==> config.mk <==
export PLATFORM = asap7
export DESIGN_NAME = multicycle_core
export DESIGN_NICKNAME = d
export VERILOG_FILES = /design/src/rtl/core_pkg.sv /design/src/rtl/core_alu.sv /design/src/rtl/multicycle_core.sv
export SDC_FILE = /design/constraint.sdc
export NUM_CORES = 2
export LEC_CHECK = 0
export BUFFER_PORTS_ARGS = -buffer_cell BUFx2_ASAP7_75t_R
export CORE_MARGIN = 1.2
export CORE_UTILIZATION = 44
export CORNER = BC
export DETAILED_ROUTE_END_ITERATION = 12
export PLACE_DENSITY = 0.64
export SETUP_SLACK_MARGIN = 10.0
export SLEW_MARGIN = 15
export SYNTH_ARGS = -nofsm -noshare
export SYNTH_HDL_FRONTEND = slang
export SYNTH_SLANG_ARGS = --single-unit
==> constraint.sdc <==
# times in ps, capacitances in fF
create_clock -name clk -period 974 [get_ports clk]
set_clock_uncertainty 15 [all_clocks]
set_input_delay 292.2 -clock clk [delete_from_list [all_inputs] [get_ports clk]]
set_output_delay 292.2 -clock clk [all_outputs]
set_load 5 [all_outputs]
==> src/rtl/core_pkg.sv <==
// Shared encodings for the multicycle core: opcode/funct constants, FSM states
// and ALU operations.
package core_pkg;

  localparam logic [6:0] OP_R      = 7'b0110011;
  localparam logic [6:0] OP_IMM    = 7'b0010011;
  localparam logic [6:0] OP_LOAD   = 7'b0000011;
  localparam logic [6:0] OP_STORE  = 7'b0100011;
  localparam logic [6:0] OP_BRANCH = 7'b1100011;

  localparam logic [2:0] F3_ADDSUB = 3'b000;
  localparam logic [2:0] F3_OR     = 3'b110;
  localparam logic [2:0] F3_AND    = 3'b111;
  localparam logic [2:0] F3_WORD   = 3'b010;
  localparam logic [2:0] F3_BEQ    = 3'b000;

  localparam logic [6:0] F7_BASE   = 7'b0000000;
  localparam logic [6:0] F7_SUB    = 7'b0100000;

  typedef enum logic [2:0] {
    S_FETCH, S_DECODE, S_EXEC, S_MEM, S_WB, S_HALT
  } state_e;

  typedef enum logic [1:0] {
    ALU_ADD, ALU_SUB, ALU_AND, ALU_OR
  } alu_op_e;

endpackage

==> src/rtl/core_alu.sv <==
// Combinational ALU; the zero flag doubles as the BEQ equality test (SUB).
module core_alu
  import core_pkg::*;
#(
  parameter int XLEN = 32
) (
  input  alu_op_e         op,
  input  logic [XLEN-1:0] a,
  input  logic [XLEN-1:0] b,
  output logic [XLEN-1:0] result,
  output logic            zero
);

  always_comb begin
    case (op)
      ALU_SUB: result = a - b;
      ALU_AND: result = a & b;
      ALU_OR:  result = a | b;
      default: result = a + b;
    endcase
  end

  assign zero = (result == '0);

endmodule

==> src/rtl/multicycle_core.sv <==
// Multicycle RV32-subset core: FETCH/DECODE/EXEC/MEM/WB with a local register
// file and request/valid memory ports.
module multicycle_core
  import core_pkg::*;
#(
  parameter int              XLEN     = 32,
  parameter int              NREG     = 32,
  parameter logic [XLEN-1:0] RESET_PC = '0
) (
  input  logic            clk,
  input  logic            reset,
  output logic            imem_req,
  output logic [XLEN-1:0] imem_addr,
  input  logic [31:0]     imem_rdata,
  input  logic            imem_valid,
  output logic            dmem_req,
  output logic            dmem_we,
  output logic [XLEN-1:0] dmem_addr,
  output logic [XLEN-1:0] dmem_wdata,
  input  logic [XLEN-1:0] dmem_rdata,
  input  logic            dmem_valid,
  output logic            halted
);

  localparam int RW = (NREG > 1) ? $clog2(NREG) : 1;

  state_e          state_q, state_d;
  logic [XLEN-1:0] pc_q, pc_d, rs1_q, rs1_d, rs2_q, rs2_d, imm_q, imm_d;
  logic [XLEN-1:0] alu_q, alu_d, ld_q, ld_d;
  logic [31:0]     ir_q, ir_d;
  logic            imem_req_q, imem_req_d, dmem_req_q, dmem_req_d;
  logic            halted_q, halted_d;

  logic [XLEN-1:0] rf_q [NREG];
  logic            rf_we;
  logic [XLEN-1:0] rf_wdata;

  logic [6:0] opcode, f7;
  logic [2:0] f3;
  logic [4:0] rd_f, rs1_f, rs2_f;
  assign opcode = ir_q[6:0];
  assign rd_f   = ir_q[11:7];
  assign f3     = ir_q[14:12];
  assign rs1_f  = ir_q[19:15];
  assign rs2_f  = ir_q[24:20];
  assign f7     = ir_q[31:25];

  function automatic logic reg_ok(input logic [4:0] idx);
    return {27'b0, idx} < 32'(NREG);
  endfunction

  logic [XLEN-1:0] imm_i, imm_s, imm_b;
  assign imm_i = {{(XLEN-12){ir_q[31]}}, ir_q[31:20]};
  assign imm_s = {{(XLEN-12){ir_q[31]}}, ir_q[31:25], ir_q[11:7]};
  assign imm_b = {{(XLEN-13){ir_q[31]}}, ir_q[31], ir_q[7], ir_q[30:25], ir_q[11:8], 1'b0};

  logic legal;
  always_comb begin
    legal = 1'b0;
    case (opcode)
      OP_R:      legal = ((f7 == F7_BASE && (f3 == F3_ADDSUB || f3 == F3_OR || f3 == F3_AND)) ||
                          (f7 == F7_SUB && f3 == F3_ADDSUB)) &&
                         reg_ok(rd_f) && reg_ok(rs1_f) && reg_ok(rs2_f);
      OP_IMM:    legal = (f3 == F3_ADDSUB) && reg_ok(rd_f) && reg_ok(rs1_f);
      OP_LOAD:   legal = (f3 == F3_WORD) && reg_ok(rd_f) && reg_ok(rs1_f);
      OP_STORE:  legal = (f3 == F3_WORD) && reg_ok(rs1_f) && reg_ok(rs2_f);
      OP_BRANCH: legal = (f3 == F3_BEQ) && reg_ok(rs1_f) && reg_ok(rs2_f);
      default:   legal = 1'b0;
    endcase
  end

  alu_op_e         alu_op;
  logic [XLEN-1:0] alu_b, alu_res;
  logic            alu_zero;
  always_comb begin
    alu_op = ALU_ADD;
    if (opcode == OP_BRANCH) alu_op = ALU_SUB;
    else if (opcode == OP_R) begin
      case (f3)
        F3_OR:   alu_op = ALU_OR;
        F3_AND:  alu_op = ALU_AND;
        default: alu_op = f7[5] ? ALU_SUB : ALU_ADD;
      endcase
    end
  end
  assign alu_b = (opcode == OP_R || opcode == OP_BRANCH) ? rs2_q : imm_q;

  core_alu #(.XLEN(XLEN)) u_alu (
    .op(alu_op), .a(rs1_q), .b(alu_b), .result(alu_res), .zero(alu_zero)
  );

  logic [XLEN-1:0] pc_inc, br_tgt;
  assign pc_inc = pc_q + XLEN'(4);
  assign br_tgt = pc_q + imm_q;

  always_comb begin
    state_d    = state_q;
    pc_d       = pc_q;
    ir_d       = ir_q;
    rs1_d      = rs1_q;
    rs2_d      = rs2_q;
    imm_d      = imm_q;
    alu_d      = alu_q;
    ld_d       = ld_q;
    imem_req_d = 1'b0;
    dmem_req_d = 1'b0;
    halted_d   = halted_q;
    rf_we      = 1'b0;
    rf_wdata   = (opcode == OP_LOAD) ? ld_q : alu_q;
    case (state_q)
      S_FETCH: begin
        imem_req_d = 1'b1;
        // The request flop is low for one cycle after reset; ignore stray valids then.
        if (imem_req_q && imem_valid) begin
          ir_d       = imem_rdata;
          imem_req_d = 1'b0;
          state_d    = S_DECODE;
        end
      end
      S_DECODE: begin
        rs1_d = rf_q[ir_q[15 +: RW]];
        rs2_d = rf_q[ir_q[20 +: RW]];
        imm_d = (opcode == OP_STORE) ? imm_s : (opcode == OP_BRANCH) ? imm_b : imm_i;
        if (legal) state_d = S_EXEC;
        else begin
          state_d  = S_HALT;
          halted_d = 1'b1;
        end
      end
      S_EXEC: begin
        alu_d = alu_res;
        if (opcode == OP_LOAD || opcode == OP_STORE) begin
          state_d    = S_MEM;
          dmem_req_d = 1'b1;
        end else if (opcode == OP_BRANCH) begin
          if (alu_zero && br_tgt[1:0] != 2'b00) begin
            state_d  = S_HALT;
            halted_d = 1'b1;
          end else begin
            pc_d       = alu_zero ? br_tgt : pc_inc;
            state_d    = S_FETCH;
            imem_req_d = 1'b1;
          end
        end else state_d = S_WB;
      end
      S_MEM: begin
        dmem_req_d = 1'b1;
        if (dmem_valid) begin
          dmem_req_d = 1'b0;
          if (opcode == OP_LOAD) begin
            ld_d    = dmem_rdata;
            state_d = S_WB;
          end else begin
            pc_d       = pc_inc;
            state_d    = S_FETCH;
            imem_req_d = 1'b1;
          end
        end
      end
      S_WB: begin
        rf_we      = (rd_f != 5'd0);
        pc_d       = pc_inc;
        state_d    = S_FETCH;
        imem_req_d = 1'b1;
      end
      default: state_d = S_HALT;
    endcase
  end

  always_ff @(posedge clk) begin
    if (reset) begin
      state_q    <= S_FETCH;
      pc_q       <= RESET_PC;
      ir_q       <= '0;
      rs1_q      <= '0;
      rs2_q      <= '0;
      imm_q      <= '0;
      alu_q      <= '0;
      ld_q       <= '0;
      imem_req_q <= 1'b0;
      dmem_req_q <= 1'b0;
      halted_q   <= 1'b0;
    end else begin
      state_q    <= state_d;
      pc_q       <= pc_d;
      ir_q       <= ir_d;
      rs1_q      <= rs1_d;
      rs2_q      <= rs2_d;
      imm_q      <= imm_d;
      alu_q      <= alu_d;
      ld_q       <= ld_d;
      imem_req_q <= imem_req_d;
      dmem_req_q <= dmem_req_d;
      halted_q   <= halted_d;
    end
  end

  // x0 is never written, so its reset value keeps it reading as zero.
  always_ff @(posedge clk) begin
    if (reset) begin
      for (int i = 0; i < NREG; i++) rf_q[i] <= '0;
    end else if (rf_we) begin
      rf_q[ir_q[7 +: RW]] <= rf_wdata;
    end
  end

  assign imem_req   = imem_req_q;
  assign imem_addr  = pc_q;
  assign dmem_req   = dmem_req_q;
  assign dmem_we    = (opcode == OP_STORE);
  assign dmem_addr  = alu_q;
  assign dmem_wdata = rs2_q;
  assign halted     = halted_q;

endmodule

==> asap7_excerpts/config.mk <==
# Excerpt of asap7/config.mk
# The design's config.mk overrides what is set with ?=.
export DONT_USE_CELLS          = *x1p*_ASAP7* *xp*_ASAP7*
export DONT_USE_CELLS          += SDF* ICG*
export MIN_ROUTING_LAYER       ?= M2
export MIN_CLK_ROUTING_LAYER   ?= M4
export MAX_ROUTING_LAYER       ?= M7
==> asap7_excerpts/tech.lef <==
# Excerpt of asap7/lef/asap7_tech_1x_201209.lef
LAYER M2
  TYPE ROUTING ;
  DIRECTION HORIZONTAL ;
  WIDTH 0.018 ;
  PITCH 0.045 0.036 ;
END M2
LAYER M3
  TYPE ROUTING ;
  DIRECTION VERTICAL ;
  PITCH 0.036 ;
  WIDTH 0.018 ;
END M3
LAYER M4
  TYPE ROUTING ;
  DIRECTION HORIZONTAL ;
  PITCH 0.048 ;
  WIDTH 0.024 ;
END M4
LAYER M5
  TYPE ROUTING ;
  DIRECTION VERTICAL ;
  PITCH 0.048 ;
  WIDTH 0.024 ;
END M5
LAYER M6
  TYPE ROUTING ;
  DIRECTION HORIZONTAL ;
  PITCH 0.064 ;
  WIDTH 0.032 ;
END M6
LAYER M7
  TYPE ROUTING ;
  DIRECTION VERTICAL ;
  PITCH 0.064 ;
  WIDTH 0.032 ;
  TYPE ROUTING ;
  DIRECTION VERTICAL ;
END M7
# Excerpt of asap7/lef/asap7sc7p5t_28_R_1x_220121a.lef
SITE asap7sc7p5t
  CLASS CORE ;
  SIZE 0.054 BY 0.270 ;
END asap7sc7p5t
==> asap7_excerpts/setRC.tcl <==
# Excerpt of asap7/setRC.tcl
# kohm/um and fF/um, for estimates until the routed wires are extracted.
set_layer_rc -layer M2 -resistance 4.62311E-02 -capacitance 1.84542E-01
set_layer_rc -layer M3 -resistance 3.63251E-02 -capacitance 1.53955E-01
set_layer_rc -layer M4 -resistance 2.03083E-02 -capacitance 1.89434E-01
set_layer_rc -layer M5 -resistance 1.93005E-02 -capacitance 1.71593E-01
set_layer_rc -layer M6 -resistance 1.18619E-02 -capacitance 1.76146E-01
set_layer_rc -layer M7 -resistance 1.25311E-02 -capacitance 1.47030E-01
set_wire_rc -signal -resistance 3.23151E-02 -capacitance 1.73323E-01
set_wire_rc -clock -resistance 5.13971E-02 -capacitance 1.44549E-01
==> asap7_excerpts/cells.lib <==
/* An excerpt, not the whole library; the values are those that the flow read. Cells: for some kinds
   of gate, the type with the most total area after synthesis. Some cells of the worst setup path
   after layout are included. Some of that path's arcs have their delay table, in full. The other
   tables are samples, cut to their first index points. All files have the units and conditions of
   the first. Everything else is left out. */
/* asap7/lib/NLDM/asap7sc7p5t_OA_RVT_FF_nldm_211120.lib.gz */
library (asap7sc7p5t_OA_RVT_FF_nldm_211120) {
  delay_model : table_lookup;
  capacitive_load_unit (1,ff);
  leakage_power_unit : "1pW";
  time_unit : "1ps";
  voltage_unit : "1V";
  nom_temperature : 0;
  nom_voltage : 0.77;
  operating_conditions (PVT_0P77V_0C) {
    process : 1;
    temperature : 0;
    voltage : 0.77;
  }
  cell (OA211x2_ASAP7_75t_R) {
    area : 0.11664;
    leakage_power () {
      value : 109.87;
    }
    pin (Y) {
      direction : output;
      function : "(A1 * B * C) + (A2 * B * C)";
      max_capacitance : 92.16;
    }
    pin (A1) {
      direction : input;
      capacitance : 0.541166;
      rise_capacitance : 0.536639;
      fall_capacitance : 0.541166;
    }
    pin (A2) {
      direction : input;
      capacitance : 0.570419;
      rise_capacitance : 0.570067;
      fall_capacitance : 0.570419;
    }
    pin (B) {
      direction : input;
      capacitance : 0.437017;
      rise_capacitance : 0.437017;
      fall_capacitance : 0.430291;
    }
    pin (C) {
      direction : input;
      capacitance : 0.447261;
      rise_capacitance : 0.447261;
      fall_capacitance : 0.439142;
    }
  }
}
/* asap7/lib/NLDM/asap7sc7p5t_SIMPLE_RVT_FF_nldm_211120.lib.gz */
library (asap7sc7p5t_SIMPLE_RVT_FF_nldm_250407) {
  lu_table_template (delay_template_7x7) {
    variable_1 : input_net_transition;
    variable_2 : total_output_net_capacitance;
  }
  cell (AND5x1_ASAP7_75t_R) {
    area : 0.11664;
    pin (Y) {
      direction : output;
      function : "(A * B * C * D * E)";
      max_capacitance : 368.64;
      timing () {
        related_pin : "D";
        timing_sense : positive_unate;
        timing_type : combinational;
        cell_fall (delay_template_7x7) {
          index_1 ("5, 10, 20, 40, 80, 160, 320");
          index_2 ("5.76, 11.52, 23.04, 46.08, 92.16, 184.32, 368.64");
          values ( \
            "28.2231, 41.6599, 68.3402, 121.614, 227.99, 440.825, 866.413", \
            "29.9202, 43.3653, 70.0333, 123.318, 229.698, 442.531, 868.118", \
            "33.2821, 46.7168, 73.3927, 126.628, 233.091, 445.908, 871.475", \
            "38.889, 52.3186, 79.0239, 132.268, 238.645, 451.515, 877.115", \
            "46.7822, 60.275, 86.9803, 140.248, 246.622, 459.569, 885.064", \
            "58.0204, 71.4979, 98.225, 151.519, 257.928, 470.789, 896.102", \
            "74.179, 87.7776, 114.47, 167.732, 274.252, 486.928, 912.604" \
          );
        }
      }
    }
    pin (A) {
      direction : input;
      capacitance : 0.565781;
      rise_capacitance : 0.563914;
      fall_capacitance : 0.565781;
    }
    pin (B) {
      direction : input;
      capacitance : 0.521039;
      rise_capacitance : 0.521039;
      fall_capacitance : 0.510908;
    }
    pin (C) {
      direction : input;
      capacitance : 0.519626;
      rise_capacitance : 0.519626;
      fall_capacitance : 0.508592;
    }
    pin (D) {
      direction : input;
      capacitance : 0.519304;
      rise_capacitance : 0.519304;
      fall_capacitance : 0.507665;
    }
    pin (E) {
      direction : input;
      capacitance : 0.560405;
      rise_capacitance : 0.560405;
      fall_capacitance : 0.547897;
    }
  }
  cell (OR3x1_ASAP7_75t_R) {
    area : 0.08748;
    cell_leakage_power : 72.8067;
    leakage_power () {
      value : 72.8067;
    }
    pin (Y) {
      direction : output;
      function : "(A) + (B) + (C)";
      max_capacitance : 46.08;
      timing () {
        related_pin : "A";
        timing_sense : positive_unate;
        timing_type : combinational;
        cell_fall (delay_template_7x7) {
          index_1 ("5, 10, 20, 40, 80, 160, 320");
          index_2 ("0.72, 1.44, 2.88, 5.76, 11.52, 23.04, 46.08");
          values ( \
            "17.9991, 20.5635, 24.8166, 32.2026, 45.8747, 72.5993, 125.823", \
            "19.2306, 21.7854, 26.045, 33.4353, 47.1098, 73.841, 127.065", \
            "22.079, 24.6317, 28.8915, 36.2849, 49.9621, 76.7037, 129.928", \
            "26.5332, 29.1725, 33.542, 41.0852, 54.8386, 81.5859, 134.822", \
            "33.1559, 35.8486, 40.2492, 47.8224, 61.7935, 88.764, 142.04", \
            "43.2044, 46.103, 50.6897, 58.3465, 72.2511, 99.2284, 152.798", \
            "59.3552, 62.4705, 67.4788, 75.4555, 89.3861, 116.242, 169.615" \
          );
        }
      }
    }
    pin (A) {
      direction : input;
      capacitance : 0.653695;
      rise_capacitance : 0.653695;
      fall_capacitance : 0.652467;
    }
    pin (B) {
      direction : input;
      capacitance : 0.613187;
      rise_capacitance : 0.60146;
      fall_capacitance : 0.613187;
    }
    pin (C) {
      direction : input;
      capacitance : 0.646268;
      rise_capacitance : 0.633163;
      fall_capacitance : 0.646268;
    }
  }
}
/* asap7/lib/NLDM/asap7sc7p5t_SEQ_RVT_FF_nldm_220123.lib */
library (asap7sc7p5t_SEQ_RVT_FF_nldm_220123) {
  power_lut_template (passive_power_template_7x1) {
    variable_1 : input_transition_time;
  }
  cell (DFFHQNx1_ASAP7_75t_R) {
    area : 0.2916;
    leakage_power () {
      value : 150.698;
    }
    pin (QN) {
      direction : output;
      function : "IQN";
      max_capacitance : 46.08;
    }
    pin (CLK) {
      direction : input;
      capacitance : 0.52201;
      rise_capacitance : 0.517449;
      fall_capacitance : 0.52201;
      internal_power () {
        when : "(!D * !QN)";
        fall_power (passive_power_template_7x1) {
          index_1 ("5, 10");
          values ( \
            "0.729938, 0.724046" \
          );
        }
      }
    }
    pin (D) {
      direction : input;
      capacitance : 0.62135;
      rise_capacitance : 0.62135;
      fall_capacitance : 0.619256;
    }
    ff (IQN,IQNN) {
      clocked_on : "CLK";
      next_state : "!D";
    }
  }
}
# Cells and area after synthesis, for the excerpt's cell types
[synth_cells_by_type]
columns = ["cell_type", "count", "area_um2"]
rows = [
  ["DFFHQNx1", 1203, 350.795],
  ["OA211x2", 1087, 126.788],
  ["OR3x1", 1447, 126.584],
  ["AND5x1", 53, 6.182],
  ["types not in the excerpt (50)", 5791, 532.812],
  ["total", 9581, 1143.159],
]

# Slew, load and delay along the final worst setup path
# Loads are pin plus wire capacitance. Wire resistance can move a delay away from a plain table lookup.
[layout_launch]
kind = "reg2reg"
launch_clk_at_ps = 82.9
[layout_arcs]
columns = ["cell_type", "pins", "edge_in_out", "wire_delay_in_ps", "input_slew_ps", "load_fF", "cell_delay_ps"]
rows = [
  ["DFFHQNx1", "CLK to QN", "rise to fall", 0.0, 14.7, 15.66, 76.2],
  ["XNOR2x1", "A to Y", "fall to fall", 3.0, 90.8, 4.04, 34.8],
  ["OR4x2", "D to Y", "fall to fall", 0.4, 35.2, 25.57, 64.8],
  ["BUFx3", "A to Y", "fall to fall", 12.0, 86.9, 36.65, 48.5],
  ["AO21x2", "A2 to Y", "fall to fall", 10.1, 79.7, 6.30, 39.7],
  ["AND5x1", "D to Y", "fall to fall", 0.8, 22.6, 3.12, 27.7],
  ["OA211x2", "A2 to Y", "fall to fall", 0.1, 19.4, 1.35, 26.2],
  ["OR4x1", "C to Y", "fall to fall", 0.1, 12.1, 3.03, 34.0],
  ["OR2x2", "B to Y", "fall to fall", 0.5, 22.3, 4.49, 25.8],
  ["NOR2x1", "A to Y", "fall to rise", 0.4, 16.5, 2.17, 13.3],
  ["AO21x1", "A2 to Y", "rise to rise", 0.1, 17.1, 8.17, 35.2],
  ["AOI211x1", "A2 to Y", "rise to fall", 0.9, 53.2, 3.65, 37.1],
  ["OA211x2", "A1 to Y", "fall to fall", 0.4, 49.5, 0.66, 29.6],
  ["OR3x1", "B to Y", "fall to fall", 0.0, 14.2, 3.89, 30.3],
  ["OR3x1", "A to Y", "fall to fall", 0.4, 25.5, 0.84, 23.7],
  ["OR5x1", "C to Y", "fall to fall", 0.1, 9.3, 1.92, 35.3],
  ["OR5x2", "E to Y", "fall to fall", 0.3, 18.4, 5.30, 48.6],
  ["AO21x2", "A2 to Y", "fall to fall", 1.3, 26.1, 29.69, 53.2],
  ["OA211x2", "C to Y", "fall to fall", 7.5, 87.3, 0.74, 51.2],
  ["OR4x1", "C to Y", "fall to fall", 0.1, 11.5, 0.77, 26.4],
]
[layout_path_end]
arrival_time_ps = 883.5
required_ps = 1034.5
path_slack_ps = 151.0

==> flow_metrics.tcl <==
set metrics [dict create \
    rows 188 \
    clock_sink_count 1203 \
    start_util_pct 44.2 \
    areaGrowthSynthToFinish_pct 0.893 \
    hp-class "register to register" \
    r2r_cells 19 \
    dr.pass1.iters 6 \
    crit_chain "XNOR2x1 > OR4x2 > BUFx3 > AO21x2 > AND5x1 > OA211x2 > OR4x1 > OR2x2 > NOR2x1 > AO21x1 > AOI211x1 > OA211x2 > OR3x1 > OR3x1 > OR5x1 > OR5x2 > AO21x2 > OA211x2 > OR4x1" \
    slowest_delay_ps 76 \
    setup.worst_path.start "ir_q[4]" \
    worst_path_max_delay_cell "DFFHQNx1" \
    dpl_cell_area_sq_um 1110 \
    yosys.cell_types.count 54 \
    cts_tree "built" \
    grt_pass1_vias 78500 \
    cts_setup_buffers 0 \
    power_density_nw_per_um2 7840 \
    power_leakage_nw 796 \
    routabilityCongestion 0.618 \
    synth_flop_cell "DFFHQNx1" \
    seq_area_frac_synth_pct 30.7 \
    ctsResizeCount 0 \
    syn_area_per_cell_sq_um 0.119 \
    drt_iter0_markers 2478 \
    io_pins 168 \
    grt_pass1_wl_um 51300 \
    grt_use_total_pct 14.7 \
    h-tree-depth 3 \
    grt_setup_unrepaired "no" \
    drcViolationCount 0 \
    fin_nets 8981 \
    design_area_sq_um 1150 \
    slew_violations 64 \
    grt_max_degree 139 \
    dp_cells 9393 \
    hold_buffers 0 \
    synthArstFlopShare_pct 0 \
    period_needed_ps 823 \
    hold_viol_final 0 \
    die_area_sq_um 2850 \
    cp.required_ps 1034 \
    vias 94200 \
    design_power_total_mw 9.04 \
    portBuffers 167 \
    r2r-start "ir_q[4]" \
    core-area_sq_um 2580 \
    syn-instance-count 9581 \
    drt_wl_total_um 36900 \
    cpMostUsedCell "OA211x2" \
    fin_util_pct 44.6 \
    drive_above_1_share_pct 24.9 \
    cap_violations 0 \
    root_buffer "BUFx16f" \
    outcome "complete, but fails checks" \
    hpwl_um 21800 \
    clk_latency_ps 89 \
    synth_fp_nets 9652 \
    fmax_mhz 1220 \
    ys_seq_elements 1203 \
    die_h_um 53.4 \
    relSlewSlack_pct -18.3 \
    clk_pin_slew_ps 15 \
    critPathMaxFanout 39 \
    die_width_um 53.4 \
    fill_cells 12600 \
    r2r-end "imem_addr[31]" \
    wl_per_cell_um 3.87 \
    grt.overflow.total 0 \
    viasPerCell 9.88 \
    final_cells 9531 \
    worst_pin_slew_ps 379 \
    path_buf_inv 1 \
    r2r_slack_ps 151 \
    endpoint_kind "register" \
    arrival_ps 883 \
    syn_area_sq_um 1140 \
    criticalPathCategory "register to register" \
    path_delay_family "simple AND/OR/NAND/NOR gates" \
    tns_ps 0 \
    ant_nets 0 \
    numCtsBuffers 67 \
    clockBufferDepth 3 \
    setup_viol 0 \
    violations "max-slew violations" \
    yosysWarnings 1 \
    hp-start "halted" \
    cp-start-kind "register" \
    post-route-period-util_pct 84.5 \
    diodes 0 \
    ir_worst_vdd_mv 4.18 \
    cp.depth 19 \
    crit_end "imem_addr[31]" \
]
==> metal layers <==
layer,share of wire (%),vias to the layer above,global-route usage [%],wire length [um]
M7,0,-,0,0
M6,0.038,0,0,14
M5,2.1,18,2.21,773
M4,16,580,5.76,5780
M3,47,8127,29.5,17500
M2,35,53000,34.3,12900
M1,-,32400,-,-
==> cells in the mapped netlist (5+ instances only) <==
cell type / count / share of area [%]
OR3x1: 1447 / 11
DFFHQNx1: 1203 / 31
OA211x2: 1087 / 11
BUFx2: 1039 / 6.6
OAI21x1: 1022 / 10
NAND2x1: 998 / 7.6
INVx1: 643 / 2.5
AO21x1: 575 / 4.4
AND2x2: 224 / 1.7
AND3x1: 197 / 1.5
NOR2x1: 189 / 1.4
OA21x2: 135 / 1.2
OR2x2: 87 / 0.67
AOI21x1: 72 / 0.73
AND4x1: 67 / 0.60
XNOR2x2: 67 / 0.94
OAI22x1: 65 / 0.83
AOI211x1: 55 / 0.84
OR4x1: 54 / 0.48
AND5x1: 53 / 0.54
MAJx2: 50 / 0.57
OR5x1: 35 / 0.36
AO31x2: 29 / 0.59
BUFx3: 23 / 0.18
XOR2x2: 21 / 0.29
NAND3x1: 18 / 0.25
OA31x2: 14 / 0.27
AO32x1: 13 / 0.13
NOR3x1: 12 / 0.17
AO211x2: 11 / 0.22
AO221x1: 9 / 0.11
AO22x1: 8 / 0.092
AO21x2: 6 / 0.054
BUFx6f: 6 / 0.077
AND5x2: 5 / 0.13
AOI22x1: 5 / 0.064
OA22x2: 5 / 0.064
XNOR2x1: 5 / 0.077
==> power by group <==
| part | switching [mW] | leakage [nW] | internal [mW] |
|---|---|---|---|
| logic | 2.59 | 556 | 2.29 |
| registers | 0.233 | 199 | 2.00 |
| clock network | 0.750 | 40.6 | 1.17 |
| total | 3.57 | 796 | 5.46 |
==> area by class of cell <==
cell class / count / area, sq um / share of cell area, %
timing repair buffer: 335 / 31.7 / 2.75
multi-input combinational: 6659 / 685 / 59.4
sequential: 1203 / 351 / 30.4
clock inverter: 22 / 3.30 / 0.286
inverter: 644 / 28.4 / 2.46
tap: 566 / 16.5 / 1.43
clock buffer: 102 / 37.7 / 3.27
==> kinds of logic (layout without fill, tap and decap cells) <==
family          Yosys count  after routing  synth area share, %
simple gates           3389           3389                 26.6
compound gates         3122           3122                 31.3
buf+inv                1719           1103                 9.43
flops                  1203           1203                 30.7
xor+xnor                 95             95                 1.34
fa+ha+maj                53             53                0.628
==> layout by cell type, fill, tap and decap left out, types with 189 or more instances in the layout <==
cell,instances
OAI21x1,1022
AND3x1,197
NAND2x1,996
INVx1,635
OR3x1,1445
AND2x2,224
OA211x2,1087
AO21x1,575
DFFHQNx1,1195
NOR2x1,189
==> metrics by stage <==
stage	hold WS, ps	setup slack (ps)
floorplan	20.3	343
global route	24.0	142
global placement	21.8	180
CTS	22.6	173
finish	22.3	151
detailed placement	21.9	176
==> worst min-delay path by stage <==
| stage | endpoint | slack (ps) | cells past startpoint |
|---|---|---|---|
| after detailed placement | halted | 22 | 1 |
| final | halted | 22 | 1 |
| after global placement | halted | 22 | 1 |
| after global routing | halted | 24 | 1 |
| after CTS | halted | 23 | 1 |
| after floorplan | halted | 20 | 1 |
==> flip-flops by register name, indices dropped and copies added (netlist names) <==
register	count
rf_q	992
dmem_addr	32
dmem_wdata	32
imem_addr	32
ir_q	32
ld_q	32
rs1_q	32
imm_q	13
state_q	3
dmem_req	1
halted	1
imem_req	1
Note: power is estimated with default switching activity, not from simulation.
